### config.mk
export PLATFORM = ihp-sg13g2
export DESIGN_NAME = alu4_arbiter_flat
export DESIGN_NICKNAME = d
export VERILOG_FILES = /design/src/rtl/alu4_arbiter_if.sv /design/src/rtl/alu4_arbiter.sv /design/src/flat_wrapper.sv
export SDC_FILE = /design/constraint.sdc
export NUM_CORES = 1
export LEC_CHECK = 0
export ABC_AREA = 1
export BUFFER_PORTS_ARGS = -buffer_cell sg13g2_buf_2
export CAP_MARGIN = 10
export CORE_MARGIN = 20
export CORE_UTILIZATION = 52
export CTS_CLUSTER_SIZE = 6
export DETAILED_ROUTE_END_ITERATION = 8
export GPL_ROUTABILITY_DRIVEN = 0
export GPL_TIMING_DRIVEN = 0
export PLACE_DENSITY = 0.88
export SLEW_MARGIN = 0
export SYNTH_ARGS = -nofsm -noshare
export SYNTH_HDL_FRONTEND = slang
export SYNTH_SLANG_ARGS = --single-unit
### constraint.sdc
create_clock -name clk -period 5.05 [get_ports clk]
set_clock_uncertainty 0.05 [all_clocks]
set_input_delay 1.01 -clock clk [delete_from_list [all_inputs] [get_ports clk]]
set_output_delay 1.01 -clock clk [all_outputs]
set_load 0.01 [all_outputs]
### src/rtl/alu4_arbiter_if.sv
// Requester and result channels of alu4_arbiter; slave is the arbiter side, master the clients/consumer side.
// Both requester channels are valid/ready; the result channel holds until res_ready.
interface alu4_arbiter_if #(
  parameter int CNT_W = 16
);
  logic             r0_valid;
  logic [2:0]       r0_op;
  logic [3:0]       r0_a;
  logic [3:0]       r0_b;
  logic             r0_ready;

  logic             r1_valid;
  logic [2:0]       r1_op;
  logic [3:0]       r1_a;
  logic [3:0]       r1_b;
  logic             r1_ready;

  logic             res_valid;
  logic             res_ready;
  logic [7:0]       res_data;
  logic             res_cout;
  logic             res_id;
  logic             res_err;
  logic [CNT_W-1:0] ops_done;

  modport master (
    output r0_valid, r0_op, r0_a, r0_b,
    output r1_valid, r1_op, r1_a, r1_b,
    output res_ready,
    input  r0_ready, r1_ready,
    input  res_valid, res_data, res_cout, res_id, res_err, ops_done
  );

  modport slave (
    input  r0_valid, r0_op, r0_a, r0_b,
    input  r1_valid, r1_op, r1_a, r1_b,
    input  res_ready,
    output r0_ready, r1_ready,
    output res_valid, res_data, res_cout, res_id, res_err, ops_done
  );
endinterface

### src/rtl/alu4_arbiter.sv
// Two-requester arbiter over a shared 4-bit ALU; accept->res_valid is 2 cycles, accepts at most every 3 cycles.
// Result holds while res_ready is low and no request is accepted; ALU4_ARB_RR_EN selects round-robin over fixed priority.
module alu4_arbiter #(
  parameter int CNT_W = 16
) (
  input logic          clk,
  input logic          rst,
  alu4_arbiter_if.slave bus
);

  localparam logic [2:0] OP_ADD = 3'd0;
  localparam logic [2:0] OP_SUB = 3'd1;
  localparam logic [2:0] OP_AND = 3'd2;
  localparam logic [2:0] OP_OR  = 3'd3;
  localparam logic [2:0] OP_XOR = 3'd4;
  localparam logic [2:0] OP_MUL = 3'd5;

  typedef enum logic [1:0] {
    IDLE = 2'd0,
    EXEC = 2'd1,
    RESP = 2'd2
  } state_t;

  typedef struct packed {
    logic       id;
    logic [2:0] op;
    logic [3:0] a;
    logic [3:0] b;
  } req_t;

  typedef struct packed {
    logic [7:0] data;
    logic       cout;
    logic       err;
    logic       id;
  } res_t;

  state_t           state_q, state_d;
  req_t             req_q, req_d;
  res_t             res_q, res_d;
  logic [CNT_W-1:0] ops_done_q, ops_done_d;

  logic       any_vld;
  logic       gnt_id;
  logic       accept;
  logic [4:0] sum5;
  logic [7:0] alu_data;
  logic       alu_cout;
  logic       alu_err;

`ifdef ALU4_ARB_RR_EN
  logic last_grant_q, last_grant_d;
`endif

  // Grant is combinational on the valids so a request rising on the return to IDLE is taken that cycle.
  always_comb begin
    any_vld = bus.r0_valid | bus.r1_valid;
`ifdef ALU4_ARB_RR_EN
    if (bus.r0_valid && bus.r1_valid) begin
      gnt_id = ~last_grant_q;
    end else begin
      gnt_id = ~bus.r0_valid;
    end
`else
    gnt_id = ~bus.r0_valid;
`endif
    accept = !rst && (state_q == IDLE) && any_vld;
  end

  assign bus.r0_ready = accept & ~gnt_id;
  assign bus.r1_ready = accept &  gnt_id;

  always_comb begin
    sum5     = '0;
    alu_data = '0;
    alu_cout = 1'b0;
    alu_err  = 1'b0;
    case (req_q.op)
      OP_ADD: begin
        sum5     = {1'b0, req_q.a} + {1'b0, req_q.b};
        alu_data = {{4{sum5[3]}}, sum5[3:0]};
        alu_cout = sum5[4];
      end
      OP_SUB: begin
        // Carry-out set means no borrow.
        sum5     = {1'b0, req_q.a} + {1'b0, ~req_q.b} + 5'd1;
        alu_data = {{4{sum5[3]}}, sum5[3:0]};
        alu_cout = sum5[4];
      end
      OP_AND:  alu_data = {4'h0, req_q.a & req_q.b};
      OP_OR:   alu_data = {4'h0, req_q.a | req_q.b};
      OP_XOR:  alu_data = {4'h0, req_q.a ^ req_q.b};
      OP_MUL:  alu_data = {4'h0, req_q.a} * {4'h0, req_q.b};
      default: alu_err  = 1'b1;
    endcase
  end

  always_comb begin
    state_d    = state_q;
    req_d      = req_q;
    res_d      = res_q;
    ops_done_d = ops_done_q;
`ifdef ALU4_ARB_RR_EN
    last_grant_d = last_grant_q;
`endif
    case (state_q)
      IDLE: begin
        if (accept) begin
          if (gnt_id) begin
            req_d = '{id: 1'b1, op: bus.r1_op, a: bus.r1_a, b: bus.r1_b};
          end else begin
            req_d = '{id: 1'b0, op: bus.r0_op, a: bus.r0_a, b: bus.r0_b};
          end
`ifdef ALU4_ARB_RR_EN
          last_grant_d = gnt_id;
`endif
          state_d = EXEC;
        end
      end
      EXEC: begin
        res_d   = '{data: alu_data, cout: alu_cout, err: alu_err, id: req_q.id};
        state_d = RESP;
      end
      RESP: begin
        if (bus.res_ready) begin
          ops_done_d = ops_done_q + CNT_W'(1);
          state_d    = IDLE;
        end
      end
      default: state_d = IDLE;
    endcase
  end

  always_ff @(posedge clk or posedge rst) begin
    if (rst) begin
      state_q    <= IDLE;
      req_q      <= '0;
      res_q      <= '0;
      ops_done_q <= '0;
`ifdef ALU4_ARB_RR_EN
      last_grant_q <= 1'b1;
`endif
    end else begin
      state_q    <= state_d;
      req_q      <= req_d;
      res_q      <= res_d;
      ops_done_q <= ops_done_d;
`ifdef ALU4_ARB_RR_EN
      last_grant_q <= last_grant_d;
`endif
    end
  end

  assign bus.res_valid = (state_q == RESP);
  assign bus.res_data  = res_q.data;
  assign bus.res_cout  = res_q.cout;
  assign bus.res_id    = res_q.id;
  assign bus.res_err   = res_q.err;
  assign bus.ops_done  = ops_done_q;

  a_one_ready : assert property (@(posedge clk) !(bus.r0_ready && bus.r1_ready));
  a_ready_idle : assert property (@(posedge clk) disable iff (rst)
    (bus.r0_ready || bus.r1_ready) |-> (state_q == IDLE));
  a_res_hold : assert property (@(posedge clk) disable iff (rst)
    (bus.res_valid && !bus.res_ready) |=>
      (bus.res_valid && $stable(bus.res_data) && $stable(bus.res_id) && $stable(bus.res_err)));

endmodule

### src/flat_wrapper.sv
// flat-port wrapper written by rule: the top's interface ports become plain ports
module alu4_arbiter_flat 
#(
  parameter int CNT_W = 16
)
  (clk, rst, bus_r0_valid, bus_r0_op, bus_r0_a, bus_r0_b, bus_r1_valid, bus_r1_op, bus_r1_a, bus_r1_b, bus_res_ready, bus_r0_ready, bus_r1_ready, bus_res_valid, bus_res_data, bus_res_cout, bus_res_id, bus_res_err, bus_ops_done);
  alu4_arbiter_if #(.CNT_W(CNT_W)) bus_i ();
  input logic clk;
  input logic rst;
  input wire logic [$bits(bus_i.r0_valid)-1:0] bus_r0_valid;
  input wire logic [$bits(bus_i.r0_op)-1:0] bus_r0_op;
  input wire logic [$bits(bus_i.r0_a)-1:0] bus_r0_a;
  input wire logic [$bits(bus_i.r0_b)-1:0] bus_r0_b;
  input wire logic [$bits(bus_i.r1_valid)-1:0] bus_r1_valid;
  input wire logic [$bits(bus_i.r1_op)-1:0] bus_r1_op;
  input wire logic [$bits(bus_i.r1_a)-1:0] bus_r1_a;
  input wire logic [$bits(bus_i.r1_b)-1:0] bus_r1_b;
  input wire logic [$bits(bus_i.res_ready)-1:0] bus_res_ready;
  output wire logic [$bits(bus_i.r0_ready)-1:0] bus_r0_ready;
  output wire logic [$bits(bus_i.r1_ready)-1:0] bus_r1_ready;
  output wire logic [$bits(bus_i.res_valid)-1:0] bus_res_valid;
  output wire logic [$bits(bus_i.res_data)-1:0] bus_res_data;
  output wire logic [$bits(bus_i.res_cout)-1:0] bus_res_cout;
  output wire logic [$bits(bus_i.res_id)-1:0] bus_res_id;
  output wire logic [$bits(bus_i.res_err)-1:0] bus_res_err;
  output wire logic [$bits(bus_i.ops_done)-1:0] bus_ops_done;
  assign bus_i.r0_valid = bus_r0_valid;
  assign bus_i.r0_op = bus_r0_op;
  assign bus_i.r0_a = bus_r0_a;
  assign bus_i.r0_b = bus_r0_b;
  assign bus_i.r1_valid = bus_r1_valid;
  assign bus_i.r1_op = bus_r1_op;
  assign bus_i.r1_a = bus_r1_a;
  assign bus_i.r1_b = bus_r1_b;
  assign bus_i.res_ready = bus_res_ready;
  assign bus_r0_ready = bus_i.r0_ready;
  assign bus_r1_ready = bus_i.r1_ready;
  assign bus_res_valid = bus_i.res_valid;
  assign bus_res_data = bus_i.res_data;
  assign bus_res_cout = bus_i.res_cout;
  assign bus_res_id = bus_i.res_id;
  assign bus_res_err = bus_i.res_err;
  assign bus_ops_done = bus_i.ops_done;
  alu4_arbiter #(.CNT_W(CNT_W)) u_core (.clk(clk), .rst(rst), .bus(bus_i));
endmodule
==> flow_metrics.env, run 1 <==
export IMPL_grt_start_max_net_pins=9
export IMPL_pin_count=57
export IMPL_fin_crit_sh_pct=67.66
export IMPL_route_detailed_drc=0
export IMPL_maxSlewViolCount=0
export IMPL_vias=2353
export IMPL_numCtsBuffers=9
export IMPL_cp_max_fo=8
export IMPL_critPathArrivalTime_ns=2.36
export IMPL_rows=23
export IMPL_clock_latency_ns=0.23
export IMPL_grt_usage_pct=6.743
export IMPL_outcome="finished clean"
export IMPL_required_ns=3.99
export IMPL_root_buffer="buf_4"
export IMPL_synth_main_ff_cell="dfrbpq_1"
export IMPL_synth_seq_cells=41
export IMPL_clk_pin_slew_ns=0.04
export IMPL_utilization_pct=65.35
export IMPL_die_w_um=133.1
export IMPL_p_sw_share_pct=31.45
export IMPL_synth_cell_types=25
export IMPL_clockBufferDepth=2
export IMPL_hold_viol=0
export IMPL_ys_warn_count=1
export IMPL_power_density_mw_per_mm2=225.5
export IMPL_core_area_mm2=0.008054
export IMPL_seq_power_share_pct=53.2
export IMPL_power_total_mw=1.187
export IMPL_cts_resized=0
export IMPL_drv_cap=0
export IMPL_syn_inst=330
export IMPL_synth_nets=357
export IMPL_clock_sinks=41
export IMPL_setup_viol=0
export IMPL_antenna_found_initial=0
export IMPL_peakVddDrop_mv=5.250
export IMPL_finalCriticalPeriod_ns=3.417
export IMPL_fmaxAchievable_mhz=292.7
export IMPL_grt_pass1_vias=2393
export IMPL_finalWorstSetupSlack_ns=1.633
export IMPL_clkPwrFrac_pct=12.0
export IMPL_p_int_mw=0.8135
export IMPL_synth_avg_cell_area_um2=13.66
export IMPL_die_height_um=133.1
export IMPL_cts_tree="built"
export IMPL_avgViaCountPerCell=5.697
export IMPL_port_buffers=56
export IMPL_drt_iter0_drc=156
export IMPL_cts_htree_levels=3
export IMPL_antenna_cells=0
export IMPL_nWellTaps=0
export IMPL_fin_nets=435
export IMPL_rsz0062_at_grt="false"
export IMPL_dp_hpwl_um=7047
export IMPL_p_leak_nw=198.6
export IMPL_overflow=0
export IMPL_setup_tns_final_ns=0
export IMPL_drive_gt1_share_pct=20.82
export IMPL_crit_type="primary input to primary output"
export IMPL_floorplan_initialDensity_pct=55.96
export IMPL_syn_area_mm2=0.004507
export IMPL_finalWirelength_um=8575
export IMPL_avgRoutedWirePerCell_um=20.76
export IMPL_maxSlewHeadroom_pct=88.94
export IMPL_dr_pass1_iters=4
export IMPL_cp_start_kind="primary input"
export IMPL_grt_pass1_wl_um=13690
export IMPL_seq_area_frac_synth_pct=44.57
export IMPL_hold_buffers=0
export IMPL_p_comb_share_pct=34.7
export IMPL_cts_setup_buffers=0
export IMPL_switchingPower_mw=0.3733
export IMPL_die_area_mm2=0.01772
export IMPL_endpoint_kind="primary output"
export IMPL_ant_nets=0
export IMPL_syn_to_final_growth_pct=16.79
export IMPL_pre_cts_slack_ns=1.631
export IMPL_worst_slew_pin_transition_ns=0.2773
export IMPL_drv_fanout=0
export IMPL_hold_class="flip-flop to flip-flop"
-- worst paths after layout --
path	startpoint	to	slack, ns	cells after the start
min in group asynchronous	rst	u_core.bus.ops_done[6]	1.08	3
worst min-delay path	u_core.bus.ops_done[15]	u_core.bus.ops_done[15]	0.24	1
worst min register to register	u_core.bus.ops_done[15]	u_core.bus.ops_done[15]	0.24	1
worst max register to register	u_core.bus.ops_done[0]	u_core.bus.ops_done[15]	3.44	14
worst max-delay path	rst	bus_r0_ready	1.63	10
max in group asynchronous	rst	u_core.req_q[10]	3.31	5
-- routing by layer --
metal | vias to the layer above | routed length [um] | global-route usage [%]
Metal1 | 1251 | - | -
Metal2 | 1026 | 4339 | 16.45
Metal3 | 74 | 3936 | 11.15
Metal4 | 2 | 292 | 0
Metal5 | - | 6 | 0
-- cell families after synthesis --
group | after synthesis | share of synthesized area, %
buf+inv | 54 | 6.724
simple gates | 156 | 29.31
xor+xnor | 24 | 7.730
flops | 41 | 44.57
compound gates | 55 | 11.67
-- cell usage after synthesis, types with 5 or more instances --
cell / count / area [um^2]
a21oi_1: 20 / 181.4
a22oi_1: 10 / 108.5
dfrbpq_1: 41 / 2009
inv_1: 49 / 266.7
nand2_1: 59 / 428.2
nand2_2: 12 / 130.6
nand2b_1: 8 / 72.58
nand3_1: 22 / 199.6
nor2_1: 25 / 181.4
nor2b_1: 5 / 45.36
nor3_1: 8 / 72.58
o21ai_1: 23 / 208.7
xnor2_1: 17 / 246.8
xor2_1: 7 / 101.6
-- cell usage in the layout, fill, tap and decap left out, drive strengths merged --
| cell type | n |
|---|---|
| and3 | 1 |
| inv | 57 |
| dfrbpq | 41 |
| o21ai | 23 |
| nor4 | 1 |
| xor2 | 7 |
| nand2b | 8 |
| a21oi | 21 |
| a21o | 1 |
| nor2b | 8 |
| and2 | 4 |
| nor2 | 29 |
| nand4 | 1 |
| nand3b | 3 |
| a22oi | 10 |
| buf | 80 |
| nand2 | 71 |
| xnor2 | 17 |
| nand3 | 22 |
| nor3 | 8 |
-- stage by stage --
step,cells,instance area [um^2],hold slack [ns]
detailed placement,397,5095,0.2273
global route,413,5264,0.2571
floorplan,330,4507,0.2261
global placement,386,5015,0.2193
CTS,413,5264,0.2475
finish,413,5264,0.2420
-- flip-flops by register name, indices dropped and copies added (netlist names) --
register / flops
u_core.state_q: 2
u_core.bus.ops_done: 16
u_core.bus.res_err: 1
u_core.bus.res_data: 8
u_core.req_q: 12
u_core.bus.res_cout: 1
u_core.bus.res_id: 1
-- cell type report --
| cell class | count | area, um^2 |
|---|---|---|
| clock buffer | 9 | 130.6 |
| inverter | 50 | 274.0 |
| clock inverter | 7 | 38.10 |
| buffer | 4 | 29.03 |
| multi-input combinational | 235 | 2195 |
| timing repair buffer | 67 | 587.9 |
| sequential | 41 | 2009 |
| fill | 433 | 2791 |
-- power groups by stage --
stage          registers (mW)  clock network [mW]  logic, mW
4_1_cts                 0.634               0.147      0.412
3_5_place_dp            0.639                   0      0.410
3_3_place_gp            0.635                   0      0.391
2_1_floorplan           0.635                   0      0.280
5_1_grt                 0.643               0.158      0.461
6_report                0.632               0.143      0.412
-- critical path, stage by stage --
cell	delay [ns]
buf_2	0.06
inv_1	0.03
buf_1	0.13
buf_1	0.25
buf_1	0.25
and2_1	0.15
inv_1	0.09
nor2b_1	0.15
buf_1	0.14
buf_2	0.10
No activity file was read; power rests on OpenSTA's default activity.
==> run 2: changes to the inputs <==
--- a/config.mk
+++ b/config.mk
@@ -9,12 +9,12 @@
 export BUFFER_PORTS_ARGS = -buffer_cell sg13g2_buf_2
 export CAP_MARGIN = 10
 export CORE_MARGIN = 20
-export CORE_UTILIZATION = 52
+export CORE_UTILIZATION = 50
 export CTS_CLUSTER_SIZE = 6
 export DETAILED_ROUTE_END_ITERATION = 8
 export GPL_ROUTABILITY_DRIVEN = 0
 export GPL_TIMING_DRIVEN = 0
-export PLACE_DENSITY = 0.88
+export PLACE_DENSITY = 0.89
 export SLEW_MARGIN = 0
 export SYNTH_ARGS = -nofsm -noshare
 export SYNTH_HDL_FRONTEND = slang
==> constraint.sdc (replaced) <==
create_clock -name clk -period 2.7 [get_ports clk]
set_clock_uncertainty 0.05 [all_clocks]
set_input_delay 0.54 -clock clk [delete_from_list [all_inputs] [get_ports clk]]
set_output_delay 0.54 -clock clk [all_outputs]
set_load 0.01 [all_outputs]
==> run 2 against run 1 <==
Against the previous run:
- sequential share of layout area unchanged
- critical path depth unchanged
- die area up 2.8%
- setup slack got worse by 1.4 ns
- utilization is 4.0 points lower
- worst hold slack improved by 0.0034 ns
- global-route usage fell by 0.34 points
- via count is 2.6% lower
- combinational power grew 86%
- register-to-register slack got worse by 2.3 ns
- cell area stayed put
==> flow_metrics.env, run 2 (synthesized netlist as in run 1, its figures left out) <==
export IMPL_numCtsBuffers=9
export IMPL_rsz0062_at_grt="false"
export IMPL_hold_buffers=0
export IMPL_root_buffer="buf_4"
export IMPL_dp_cells=397
export IMPL_drive_gt1_share_pct=20.82
export IMPL_dr_wl_metal3_um=3883
export IMPL_crit_type="primary input to primary output"
export IMPL_fmaxAchievable_mhz=408.2
export IMPL_setup_viol=0
export IMPL_syn_to_final_growth_pct=16.79
export IMPL_hold_class="flip-flop to flip-flop"
export IMPL_place_area_mm2=0.005095
export IMPL_antenna_found_initial=0
export IMPL_finalWorstSetupSlack_ns=0.2502
export IMPL_clock_sinks=41
export IMPL_route_detailed_drc=0
export IMPL_layoutNonFillerInstCount=413
export IMPL_worst_slew_pin_transition_ns=0.2972
export IMPL_nFillCells=470
export IMPL_grt_usage_pct=6.399
export IMPL_peakVddDrop_mv=5.176
export IMPL_cts_tree="built"
export IMPL_grt_pass1_vias=2307
export IMPL_critPathArrivalTime_ns=1.86
export IMPL_die_w_um=134.9
export IMPL_final_common_cell="nand2_1"
export IMPL_port_buffers=56
export IMPL_final_cell_mix="nand2_1, inv_1, buf_2"
export IMPL_cts_resized=0
export IMPL_cp_max_fo=8
export IMPL_core_area_mm2=0.008578
export IMPL_overflow=0
export IMPL_finalCriticalPeriod_ns=2.450
export IMPL_wl_metal4_um=165
export IMPL_largest_reg_flops=16
export IMPL_drv_fanout=0
export IMPL_finalWirelength_um=8384
export IMPL_die_height_um=134.9
export IMPL_antenna_cells=0
export IMPL_hold_viol=0
export IMPL_dp_hpwl_um=7033
export IMPL_drv_cap=0
export IMPL_clk_pin_slew_ns=0.04
export IMPL_required_ns=2.11
export IMPL_grt_pass1_wl_um=13380
export IMPL_cp_start_kind="primary input"
export IMPL_clock_latency_ns=0.22
export IMPL_clockBufferDepth=2
export IMPL_fin_nets=435
export IMPL_maxSlewViolCount=0
export IMPL_avgRoutedWirePerCell_um=20.30
export IMPL_topRoutingLayerUsed="Metal4"
export IMPL_vias=2291
export IMPL_cts_htree_levels=3
export IMPL_stdcell_area_mm2=0.005264
export IMPL_rows=24
export IMPL_dr_pass1_iters=4
export IMPL_p_leak_nw=231.8
export IMPL_pre_cts_slack_ns=0.2525
export IMPL_nWellTaps=0
export IMPL_grt_start_max_net_pins=9
export IMPL_fin_crit_sh_pct=90.73
export IMPL_cts_setup_buffers=0
export IMPL_drt_iter0_drc=154
export IMPL_maxSlewHeadroom_pct=88.15
export IMPL_avgViaCountPerCell=5.547
export IMPL_endpoint_kind="primary output"
export IMPL_outcome="finished clean"
export IMPL_wl_metal2_um=4334
export IMPL_power_density_mw_per_mm2=420.8
export IMPL_pin_count=57
export IMPL_ant_nets=0
export IMPL_die_area_mm2=0.01821
export IMPL_floorplan_initialDensity_pct=52.54
## run 2: cell counts in the layout (fill, tap and decap cells not counted)
Identical to the previous run, type by type.
## run 2: through the flow
stage / hold slack (ns) / total power, mW / util [%] / TNS (ns)
2_1_floorplan: 0.2261 / 1.712 / - / 0
3_3_place_gp: 0.2188 / 1.917 / 58.46 / -0.1060
3_5_place_dp: 0.2319 / 1.960 / 59.39 / 0
4_1_cts: 0.2471 / 2.225 / 61.36 / 0
5_1_grt: 0.2599 / 2.353 / 61.36 / 0
6_report: 0.2455 / 2.215 / 61.36 / 0
## run 2: worst max-delay path, cell delays in order
cell and delay, ns:
buf_2 0.06, inv_1 0.03, buf_1 0.11, buf_1 0.24
buf_1 0.26, and2_1 0.16, inv_1 0.09, nor2b_1 0.16
buf_1 0.13, buf_2 0.09
## run 2: worst paths after layout
check	from	end	slack, ns	cells after the start
min	u_core.bus.res_data[0]	u_core.bus.res_data[0]	0.25	2
max	rst	bus_r0_ready	0.25	10
max in group asynchronous	rst	u_core.req_q[9]	1.20	6
min in group asynchronous	rst	u_core.state_q[1]	0.59	3
max reg2reg	u_core.bus.ops_done[0]	u_core.bus.ops_done[15]	1.14	14
min reg2reg	u_core.bus.res_data[0]	u_core.bus.res_data[0]	0.25	2
## run 2: power breakdown
group | switching (mW) | total (mW) | internal [mW]
clock network | 0.134 | 0.265 | 0.130
registers | 0.114 | 1.18 | 1.07
logic | 0.445 | 0.768 | 0.323
total | 0.693 | 2.21 | 1.52
## run 2: final cells by class
cell class | instances | area [um^2] | share of cell area, %
timing repair buffer | 67 | 587.9 | 11.17
buffer | 4 | 29.03 | 0.5515
multi-input combinational | 235 | 2195 | 41.71
clock buffer | 9 | 130.6 | 2.482
sequential | 41 | 2009 | 38.16
inverter | 50 | 274.0 | 5.205
clock inverter | 7 | 38.10 | 0.7239
## run 2: per-layer routing
layer / GRT usage (%) / vias up
Metal1: - / 1253
Metal2: 15.63 / 998
Metal3: 10.58 / 40
Metal4: 0 / 0
Metal5: 0 / -
==> run 3: changes to the inputs <==
--- a/config.mk
+++ b/config.mk
@@ -9,12 +9,13 @@
 export BUFFER_PORTS_ARGS = -buffer_cell sg13g2_buf_2
 export CAP_MARGIN = 10
 export CORE_MARGIN = 20
-export CORE_UTILIZATION = 50
+export CORE_UTILIZATION = 45
 export CTS_CLUSTER_SIZE = 6
 export DETAILED_ROUTE_END_ITERATION = 8
 export GPL_ROUTABILITY_DRIVEN = 0
 export GPL_TIMING_DRIVEN = 0
-export PLACE_DENSITY = 0.89
+export PLACE_DENSITY = 0.82
+export REMOVE_ABC_BUFFERS = 1
 export SLEW_MARGIN = 0
 export SYNTH_ARGS = -nofsm -noshare
 export SYNTH_HDL_FRONTEND = slang
==> run 3 against run 2 <==
Against the previous run:
- routed wire length shrank 1.7%
- global-route usage is 0.56 points lower
- combinational power down 2%
- largest power group unchanged
- final cell count is 0.73% lower
- first-iteration DRC count is 36% lower
- fmax is 4.9% lower
- sequential power is essentially flat
- critical path type unchanged
==> flow_metrics.env, run 3 (synthesized netlist as in run 1, its figures left out) <==
export IMPL_syn_to_final_growth_pct=16.30
export IMPL_finalCriticalPeriod_ns=2.575
export IMPL_cpMostUsedCell="buf_1"
export IMPL_nFillCells=544
export IMPL_power_total_mw=2.212
export IMPL_outcome="finished clean"
export IMPL_overflow=0
export IMPL_drt_iter0_drc=99
export IMPL_hold_viol=0
export IMPL_hold_path_end="u_core.bus.ops_done[15]"
export IMPL_port_buffers=56
export IMPL_rr_endpoint="u_core.bus.res_data[6]"
export IMPL_final_cell_mix="nand2_1, inv_1, buf_2"
export IMPL_dr_pass1_iters=4
export IMPL_power_density_mw_per_mm2=422.1
export IMPL_r2r_cells=15
export IMPL_seq_power_share_pct=53.8
export IMPL_nWellTaps=0
export IMPL_fin_nets=432
export IMPL_grt_pass1_wl_um=13250
export IMPL_pre_cts_slack_ns=0.1113
export IMPL_switchingPower_mw=0.6932
export IMPL_p_comb_share_pct=34.1
export IMPL_setup_viol=0
export IMPL_clock_latency_ns=0.22
export IMPL_cp_max_fo=8
export IMPL_cp_slowest_cell="buf_1"
export IMPL_finalWirelength_um=8245
export IMPL_ant_nets=0
export IMPL_setup_tns_final_ns=0
export IMPL_rows=25
export IMPL_die_area_mm2=0.01962
export IMPL_clockBufferDepth=2
export IMPL_grt_usage_pct=5.837
export IMPL_largest_reg_flops=16
export IMPL_endpoint_kind="primary output"
export IMPL_root_buffer="buf_4"
export IMPL_finalWorstSetupSlack_ns=0.1245
export IMPL_path_cells="buf_2 > inv_1 > buf_1 > buf_1 > buf_1 > and2_1 > inv_1 > buf_1 > nor2_1 > buf_2"
export IMPL_drv_cap=0
export IMPL_peakVddDrop_mv=5.362
export IMPL_avgViaCountPerCell=5.512
export IMPL_dp_cells=394
export IMPL_clock_sinks=41
export IMPL_hold_slack_ns=0.2328
export IMPL_worst_slew_pin_transition_ns=0.2862
export IMPL_hold_class="flip-flop to flip-flop"
export IMPL_die_w_um=140.1
export IMPL_place_area_mm2=0.005073
export IMPL_cts_tree="built"
export IMPL_final_common_cell="nand2_1"
export IMPL_cts_htree_levels=3
export IMPL_cp_start_kind="primary input"
export IMPL_critPathArrivalTime_ns=1.99
export IMPL_antenna_found_initial=0
export IMPL_cts_resized=0
export IMPL_utilization_pct=55.56
export IMPL_fmaxAchievable_mhz=388.3
export IMPL_wl_metal4_um=89
export IMPL_cts_setup_buffers=0
export IMPL_cpPeakStageDelay_ns=0.25
export IMPL_drive_gt1_share_pct=20.98
export IMPL_p_leak_nw=284.5
export IMPL_grt_pass1_vias=2336
export IMPL_maxSlewHeadroom_pct=88.59
export IMPL_dr_wl_metal3_um=3940
export IMPL_required_ns=2.11
export IMPL_clkPwrFrac_pct=12.1
export IMPL_hold_start="u_core.bus.ops_done[15]"
export IMPL_core_area_mm2=0.009435
export IMPL_layoutNonFillerInstCount=410
export IMPL_grt_start_max_net_pins=9
export IMPL_avgRoutedWirePerCell_um=20.11
export IMPL_stdcell_area_mm2=0.005242
export IMPL_reg2reg_from="u_core.req_q[3]"
export IMPL_wl_metal2_um=4208
export IMPL_pin_count=57
export IMPL_floorplan_initialDensity_pct=47.77
export IMPL_hold_buffers=0
export IMPL_whs_path_depth=1
export IMPL_clk_pin_slew_ns=0.04
export IMPL_die_height_um=140.1
export IMPL_drv_fanout=0
export IMPL_dp_hpwl_um=6800
export IMPL_crit_type="primary input to primary output"
export IMPL_p_int_mw=1.519
export IMPL_vias=2260
export IMPL_antenna_cells=0
export IMPL_ff2ff_setup_slack_ns=1.12
export IMPL_maxSlewViolCount=0
export IMPL_fin_crit_sh_pct=95.39
export IMPL_numCtsBuffers=9
export IMPL_p_sw_share_pct=31.33
export IMPL_rsz0062_at_grt="false"
export IMPL_route_detailed_drc=0
[run 3: cell count changes in the layout (fill, tap and decap cells not counted)]
cell	change
buf_1	-3
[run 3: routing by layer]
metal | share of wire, % | GRT usage [%]
Metal2 | 51 | 13.61
Metal3 | 48 | 10.13
Metal5 | 0.085 | 0
Metal4 | 1.1 | 0
[run 3: worst max-delay path by stage]
| stage | from | slack, ns | cells past startpoint | to |
|---|---|---|---|---|
| 6_report | rst | 0.12 | 10 | bus_r1_ready |
| 3_3_place_gp | rst | -0.30 | 6 | bus_r0_ready |
| 5_1_grt | rst | 0.006 | 10 | bus_r1_ready |
| 3_5_place_dp | rst | 0.11 | 10 | bus_r1_ready |
| 4_1_cts | rst | 0.11 | 10 | bus_r1_ready |
| 2_1_floorplan | rst | 0.27 | 4 | bus_r0_ready |
[run 3: worst max-delay path, delay by kind of cell]
kind	cells	cell delay [ns]
and+or+nand+nor	2	0.36
buffers and inverters	8	1.09
[run 3: power by group through the flow]
stage | Clock, mW | Sequential, mW | Combinational [mW]
3_3_place_gp | 0 | 1.19 | 0.722
3_5_place_dp | 0 | 1.20 | 0.752
6_report | 0.267 | 1.19 | 0.755
4_1_cts | 0.276 | 1.19 | 0.754
2_1_floorplan | 0 | 1.19 | 0.514
5_1_grt | 0.298 | 1.21 | 0.848
[run 3: final cells by class]
class                           instances  area [um^2]  share of cell area [%]
Clock inverter                          7        38.10                  0.7269
Inverter                               50        274.0                   5.227
Multi-Input combinational cell        235         2195                   41.88
Timing Repair Buffer                   68        595.1                   11.35
Clock buffer                            9        130.6                   2.492
Sequential cell                        41         2009                   38.32
